`src/rtl/robot_nav_ctrl.sv`:
```
// Wall-following navigation controller for the pipe-cleaning robot: walks, turns,
// removes barriers, and stops on target, move budget or stall.
//
// state    | meaning
// ---------+-----------------------------------------------------------
// WALK     | following the wall on side S, one action per cycle
// GAP      | just turned into a gap; must advance or turn away, never turn_S again
// REMOVING | removal tool held for the remaining REMOVE_CYCLES-1 cycles
// DONE     | mission ended (target, budget or stall), absorbing until reset
module robot_nav_ctrl #(
    parameter int FOLLOW_SIDE   = 0,
    parameter int REMOVE_CYCLES = 3,
    parameter int CNT_W         = 9,
    parameter int STALL_LIMIT   = 4
) (
    input  logic             clock,
    input  logic             reset,
    input  logic             enable,
    input  logic             head,
    input  logic             side,
    input  logic             barrier,
    input  logic             under,
    input  logic [CNT_W-1:0] max_moves,
    output logic             front,
    output logic             turn_left,
    output logic             turn_right,
    output logic             remove,
    output logic             done,
    output logic             stuck,
    output logic [CNT_W-1:0] action_count,
    output logic [CNT_W-1:0] removed_count
);

    localparam int RC_W = (REMOVE_CYCLES > 1) ? $clog2(REMOVE_CYCLES + 1) : 1;
    localparam int SL_W = $clog2(STALL_LIMIT + 1);
    localparam logic [CNT_W-1:0] CNT_MAX = '1;

    typedef enum logic [1:0] {WALK, GAP, REMOVING, DONE} state_t;

    state_t            state, state_nxt;
    logic [RC_W-1:0]   rcnt, rcnt_nxt;
    logic [SL_W-1:0]   stall, stall_nxt;
    logic              stall_flag;
    logic              act_front, act_ts, act_to, act_rem;
    logic              rem_fin, stall_hit, budget_hit, any_act;
    logic [CNT_W-1:0]  act_inc;

    always_ff @(posedge clock) begin
        if (reset) begin
            state         <= WALK;
            rcnt          <= '0;
            stall         <= '0;
            stall_flag    <= 1'b0;
            front         <= 1'b0;
            turn_left     <= 1'b0;
            turn_right    <= 1'b0;
            remove        <= 1'b0;
            done          <= 1'b0;
            stuck         <= 1'b0;
            action_count  <= '0;
            removed_count <= '0;
        end else begin
            state      <= state_nxt;
            rcnt       <= rcnt_nxt;
            stall      <= stall_nxt;
            front      <= act_front;
            turn_left  <= (FOLLOW_SIDE == 0) ? act_ts : act_to;
            turn_right <= (FOLLOW_SIDE == 0) ? act_to : act_ts;
            remove     <= act_rem;
            if (any_act)
                action_count <= act_inc;
            if (rem_fin && removed_count != CNT_MAX)
                removed_count <= removed_count + 1'b1;
            if (stall_hit)
                stall_flag <= 1'b1;
            // done/stuck surface one cycle after the FSM lands in DONE
            if (enable && state == DONE) begin
                done  <= 1'b1;
                stuck <= stall_flag;
            end
        end
    end

    always_comb begin
        state_nxt  = state;
        rcnt_nxt   = rcnt;
        stall_nxt  = stall;
        act_front  = 1'b0;
        act_ts     = 1'b0;
        act_to     = 1'b0;
        act_rem    = 1'b0;
        rem_fin    = 1'b0;
        stall_hit  = 1'b0;
        budget_hit = 1'b0;

        if (enable) begin
            case (state)
                WALK, GAP: begin
                    if (under) begin
                        state_nxt = DONE;
                    end else if (state == WALK && !side) begin
                        act_ts    = 1'b1;
                        state_nxt = GAP;
                    end else if (!head) begin
                        act_front = 1'b1;
                        state_nxt = WALK;
                    end else if (barrier) begin
                        act_rem = 1'b1;
                        if (REMOVE_CYCLES == 1) begin
                            rem_fin   = 1'b1;
                            state_nxt = WALK;
                        end else begin
                            rcnt_nxt  = RC_W'(1);
                            state_nxt = REMOVING;
                        end
                    end else begin
                        act_to    = 1'b1;
                        state_nxt = WALK;
                    end
                end
                REMOVING: begin
                    act_rem  = 1'b1;
                    rcnt_nxt = rcnt + 1'b1;
                    if (rcnt_nxt == RC_W'(REMOVE_CYCLES)) begin
                        rem_fin   = 1'b1;
                        state_nxt = WALK;
                    end
                end
                DONE: ;
            endcase
        end

        if (act_ts || act_to) begin
            stall_nxt = stall + 1'b1;
            if (stall_nxt == SL_W'(STALL_LIMIT)) begin
                stall_hit = 1'b1;
                state_nxt = DONE;
            end
        end else if (act_front || act_rem) begin
            stall_nxt = '0;
        end

        any_act = act_front | act_ts | act_to | act_rem;
        act_inc = (action_count == CNT_MAX) ? action_count : action_count + 1'b1;
        // budget hit still issues the action but truncates any removal in flight
        if (any_act && max_moves != '0 && act_inc == max_moves) begin
            budget_hit = 1'b1;
            rem_fin    = 1'b0;
            state_nxt  = DONE;
        end
    end

endmodule

```
`config.mk`:
```
export PLATFORM = ihp-sg13g2
export DESIGN_NAME = robot_nav_ctrl
export DESIGN_NICKNAME = d
export VERILOG_FILES = /design/src/rtl/robot_nav_ctrl.sv
export SDC_FILE = /design/constraint.sdc
export NUM_CORES = 1
export LEC_CHECK = 0
export BUFFER_PORTS_ARGS = -buffer_cell sg13g2_buf_1
export CAP_MARGIN = 20
export CORE_MARGIN = 22
export CORE_UTILIZATION = 25
export CTS_BUF_LIST = sg13g2_buf_16
export DETAILED_ROUTE_END_ITERATION = 10
export GPL_TIMING_DRIVEN = 0
export HOLD_SLACK_MARGIN = 0.15
export PLACE_DENSITY = 0.49
export RECOVER_POWER = 25
export SLEW_MARGIN = 40
export SYNTH_ARGS = -nofsm -noshare
export SYNTH_HDL_FRONTEND = slang
export SYNTH_SLANG_ARGS = --single-unit
```
`constraint.sdc`:
```
create_clock -name clock -period 2.51 [get_ports clock]
set_input_delay 0.1255 -clock clock [delete_from_list [all_inputs] [get_ports clock]]
set_output_delay 0.1255 -clock clock [all_outputs]
set_load 0.01 [all_outputs]
```
==> results of run 1 <==
[final timing paths]
path                                      start                to  slack, ns  depth (start not counted)
worst min-delay path                    barrier        turn_right       0.19                          3
worst max register to register  action_count[5]  removed_count[4]       0.43                         13
worst min register to register             done              done       0.29                          2
worst max-delay path            action_count[5]  removed_count[4]       0.43                         13
[metrics by stage]
stage / total power [mW] / std cells / cell area, sq um / hold slack (ns) / utilization [%]
floorplan: 0.7531 / 273 / 3814 / 0.1862 / -
global placement: 0.7772 / 312 / 4097 / 0.2841 / 29.25
detailed placement: 0.7787 / 318 / 4140 / 0.2841 / 29.56
CTS: 1.492 / 328 / 4565 / 0.1775 / 32.59
global route: 1.525 / 328 / 4565 / 0.1971 / 32.59
finish: 1.479 / 328 / 4565 / 0.1882 / 32.59
[placed cells by master, fill, tap and decap left out]
master          n
nand2b_1        6
nor4_2          1
xor2_1          5
nand4_1         3
nor2_1         21
nor2b_1         9
o21ai_1        17
mux2_1          6
dlygate4sd3_1   1
a21o_1          3
or2_1           6
nand3_1        14
inv_1          13
xnor2_1         2
or3_1           1
nor4_1          6
a22oi_1         1
buf_16          9
and4_1          7
buf_2           2
nand2_1        18
a21oi_1        28
tiehi          32
a221oi_1        3
and3_1          3
buf_1          48
buf_8           1
buf_4           3
nor3_2          1
and2_1         11
dfrbpq_1       32
nor3_1         15
[power breakdown]
part	internal (mW)	switching, mW	total (mW)
Sequential	0.703	0.00658	0.709
Combinational	0.0243	0.0409	0.0653
Clock	0.519	0.185	0.704
Total	1.25	0.232	1.48
[worst min-delay path, delay by kind of cell]
family / cells / cell delay (ns)
simple gates: 2 / 0.12
buf+inv: 1 / 0.06
[Yosys cell counts]
library cell	count	share of area [%]
nor2_1	21	4.2
xor2_1	5	2.0
or3_1	1	0.35
and3_1	3	1.1
o21ai_1	17	4.3
a21o_1	3	1.1
mux2_1	6	3.0
a21oi_1	28	7.1
nand3_1	14	3.5
nand2_1	18	3.6
buf_8	1	0.66
nor2b_1	9	2.3
nor3_2	1	0.46
dfrbpq_1	32	44
buf_1	3	0.61
buf_2	2	0.51
xnor2_1	2	0.81
nand2b_1	6	1.5
nor4_1	6	1.8
a221oi_1	3	1.2
nor4_2	1	0.61
or2_1	6	1.5
and2_1	11	2.8
tiehi	1	0.20
nand4_1	3	0.91
buf_4	3	1.2
nor3_1	15	3.8
and4_1	7	2.8
inv_1	13	2.0
a22oi_1	1	0.30
[state kept, by name (all words and copies together) (netlist names)]
signal,cells
stall_flag,1
rcnt,2
stall,3
state,2
stuck,1
turn_left,1
turn_right,1
front,1
done,1
removed_count,9
remove,1
action_count,9
[routing by layer]
layer	wire length [um]	up-vias	part of all wire, %
Metal1	-	1025	-
Metal2	4023	828	53
Metal3	3480	15	46
Metal4	50	0	0.66
Metal5	0	-	0
[final cells by class]
type / count / share of cell area [%]
inverters: 13 / 1.550
clock buffers: 9 / 8.943
plain buffers: 9 / 2.345
repair buffers: 46 / 7.512
tie cells: 32 / 5.087
multi-input cells: 187 / 40.22
flip-flops and latches: 32 / 34.34
[kinds of logic (layout without fill, tap and decap cells)]
kind of cell              after synthesis  in the layout
DFF                                    32             32
xor gates and xnor gates                7              7
and+or+nand+nor                       122            122
AOI/OAI and AO/OA                      52             52
other                                   1             32
muxes                                   6              6
buffers and inverters                  22             77
==> reports/metrics.yaml, run 1 <==
outcome: "complete, no violations"
syn-instance-count: 242
ys_seq_area_share_pct: 43.68
cts_resized: 0
max_freq_mhz: 481.0
worstSkewPairLatency_ns: 0.16
critPathTopFamily: "simple AND/OR/NAND/NOR gates"
vias: 1868
skew_ns: 0.002020
fp.dieH_um: 163.8
cpPeakStageDelay_ns: 0.29
num_tap_cells: 0
maxCapViolCount: 0
grt_pass1_wl_mm: 12.02
p_leak_nw: 601.0
drt_first_pass_iters: 4
finalSetupViolCount: 0
multi_input_area_sq_um: 1836
synthSimpleGateAreaFrac_pct: 31.35
grtUsagemetal3_pct: 6.680
cts_sinks: 32
preCtsSetupSlack_ns: 0.4209
gr-usage-metal4_pct: 0.03440
cts_buffers: 9
drv_slew: 0
fin_ws_ns: 0.4308
grt_max_degree: 9
worst_pin_slew_ns: 0.2933
rsz0062_at_grt: "no"
relSlewSlack_pct: 88.30
synth_area_sq_um: 3589
synthMuxAreaShare_pct: 3.033
timing.critical_path.cells: "buf_4 > buf_1 > nand2_1 > nor3_2 > or3_1 > and3_1 > o21ai_1 > nand3_1 > buf_4 > buf_8 > buf_1 > nand3_1 > a221oi_1"
drv_fanout: 0
synth_xor_area_share_pct: 2.831
cp_slowest_cell: "nor3_2"
path_buf_inv: 5
top_usage_layer: "Metal2"
ys_seq_elements: 32
gr-total-overflow: 0
ys_types: 30
max-vdd-ir-drop_v: 0.003204
setup-tns-final_ns: 0
wl_per_cell_um: 23.03
row_count: 31
gr-usage-all-layers_pct: 4.062
synth_comb_area_leader: "simple AND/OR/NAND/NOR gates"
fp.dieW_um: 163.8
drive_above_1_share_pct: 5.183
core_sq_um: 14010
drt_iter0_markers: 96
yosysWarningCount: 1
powerDensity_nw_per_um2: 324.0
synth_compound_area_share_pct: 13.95
boundaryPins: 40
wirelength_mm: 7.554
diodes: 0
dp.final_hpwl_mm: 6.011
port_buffers: 39
die_area_sq_um: 26840
grt_pass1_vias: 1952
gp_congestion: 0.4894
cts_setup_buffers: 0
hold_class: "input port to flop"
cp_data_arrival_time_ns: 2.10
clk_path_buf_depth: 2
vias_per_cell: 5.695
drc: 0
start_util_pct: 25.63
cts-root-buf: "buf_16"
min_period_over_period_pct: 82.84
crit_required_ns: 2.53
cts.clk_slew.worst_paths_ns: 0.02
nets: 346
antenna_found_initial: 0
path_class: "flop to flop"
syn_to_final_growth_pct: 27.20
cp_max_fo: 8
metal2_usage_pct: 9.907
hold_viol: 0
cts_tree: "built"
syn_avg_cell_area_sq_um: 14.83
fillers: 964
ctsHoldBuffers: 1
drtAntennaViolNets: 0
endpoint_kind: "flop"
h-tree-depth: 3
crit_path_start_kind: "flop"
final-seq-area_sq_um: 1568
post-route-min-period_ns: 2.079
Power figures use the tool's default switching activity.
==> run 2: changes to the inputs <==
==> constraint.sdc (replaced) <==
create_clock -name clock -period 2.1 [get_ports clock]
set_input_delay 0.105 -clock clock [delete_from_list [all_inputs] [get_ports clock]]
set_output_delay 0.105 -clock clock [all_outputs]
set_load 0.01 [all_outputs]
==> reports/metrics.yaml, run 2 (same netlist as run 1, synthesis figures left out) <==
syn_to_final_growth_pct: 28.56
drtAntennaViolNets: 0
powerDensity_nw_per_um2: 383.4
cts-root-buf: "buf_16"
grt_max_degree: 9
drive_above_1_share_pct: 6.042
hold_class: "input port to flop"
metal2_length_mm: 4.057
mostFrequentLayoutCells: "buf_1 (49), dfrbpq_1 (32), tiehi (32)"
start_util_pct: 25.63
relSlewSlack_pct: 91.17
fillers: 964
outcome: "complete, no violations"
dp.final_hpwl_mm: 6.011
nets: 349
drc: 0
wl_per_cell_um: 22.90
wirelength_mm: 7.581
maxCapViolCount: 0
gr-total-overflow: 0
r2r_slack_ns: 0.22
min_period_over_period_pct: 89.53
fp.dieH_um: 163.8
cp_max_fo: 8
gp_congestion: 0.4894
critical_path_depth: 14
vias: 1871
setup-tns-final_ns: 0
fin_cells: 331
antenna_found_initial: 0
die_area_sq_um: 26840
wl_metal4_um: 57
crit_required_ns: 2.12
drv_fanout: 0
p_leak_nw: 598.3
cp_data_arrival_time_ns: 1.90
hold_ws_ns: 0.1676
h-tree-depth: 3
cts.clk_slew.worst_paths_ns: 0.02
post-route-min-period_ns: 1.880
hold_viol: 0
grt_pass1_vias: 1961
drv_slew: 0
drt_first_pass_iters: 4
vias_per_cell: 5.653
core_sq_um: 14010
row_count: 31
reg_top3: "action_count (9), removed_count (9), stall (3)"
highest_layer: "Metal4"
endpoint_kind: "flop"
critPathTopFamily: "buffers and inverters"
cpPeakStageDelay_ns: 0.18
fp.dieW_um: 163.8
holdPathStages: 3
drt_iter0_markers: 77
rsz0062_at_grt: "no"
skew_ns: 0.002020
path_class: "flop to flop"
cts_buffers: 9
crit_path_start_kind: "flop"
final_common_cell: "buf_1"
clk_path_buf_depth: 2
num_tap_cells: 0
worst_pin_slew_ns: 0.2213
r2r_cells: 14
port_buffers: 39
diodes: 0
dp_cells: 318
max-vdd-ir-drop_v: 0.003820
grt_pass1_wl_mm: 12.04
cts_sinks: 32
cts_tree: "built"
gr-usage-all-layers_pct: 4.070
timing.critical_path.cells: "buf_4 > buf_1 > nand2_2 > nor3_2 > buf_8 > or3_1 > and3_1 > o21ai_1 > nand3_1 > buf_4 > buf_8 > buf_1 > nand3_1 > a221oi_1"
max_freq_mhz: 531.9
boundaryPins: 40
worstSkewPairLatency_ns: 0.16
finalSetupViolCount: 0
path_buf_inv: 6
metal3_length_mm: 3.466
cp_slowest_cell: "dfrbpq_1"
-- run 2: power by group --
part	total (mW)	internal, mW	switching [mW]
sequential	0.848	0.840	0.00787
clock	0.843	0.621	0.222
combinational	0.0781	0.0291	0.0490
-- run 2: path summary, 6_finish.rpt --
check                                startpoint               end
worst max-delay path            action_count[5]  removed_count[4]
worst min-delay path                    barrier        turn_right
worst max register to register  action_count[5]  removed_count[4]
worst min register to register             done              done
-- run 2: worst reg2reg max path, stage delays in order, from the launching register on --
cell      delay (ns)
dfrbpq_1        0.18
buf_4           0.09
buf_1           0.16
nand2_2         0.12
nor3_2          0.13
buf_8           0.11
or3_1           0.07
and3_1          0.12
o21ai_1         0.07
nand3_1         0.07
buf_4           0.13
buf_8           0.08
buf_1           0.15
nand3_1         0.10
a221oi_1        0.15
-- run 2: per-layer routing --
layer | up-vias | global-route usage, %
Metal1 | 1031 | -
Metal3 | 15 | 6.693
Metal5 | - | 0
Metal2 | 825 | 9.924
Metal4 | 0 | 0.03440
-- run 2: layout make-up --
class                           instances  area (sq um)  area share (%)
Clock buffer                            9         408.2           8.848
Multi-Input combinational cell        187          1840           39.87
Sequential cell                        32          1568           33.98
Timing Repair Buffer                   49         388.3           8.415
Tie cell                               32         232.2           5.033
Inverter                               13         70.76           1.534
Buffer                                  9         107.1           2.320
-- run 2: metrics by stage --
step	area (sq um)	util [%]	setup slack, ns	power, mW
final	4614	32.94	0.2199	1.769
after global routing	4614	32.94	0.03115	1.823
after CTS	4596	32.82	0.1228	1.784
after detailed placement	4140	29.56	0.01086	0.9308
after global placement	4097	29.25	0.3121	0.9289
after floorplan	3814	-	0.5689	0.9002
-- run 2: what timing repair did --
item / CTS / global route
hold buffers: 1 / 0
setup buffers: 2 / 1
setup endpoints to repair: 1 / 5
pin swaps: 1 / 0
endpoints found under the hold margin: 1 / 0
gates resized for setup: 0 / 1
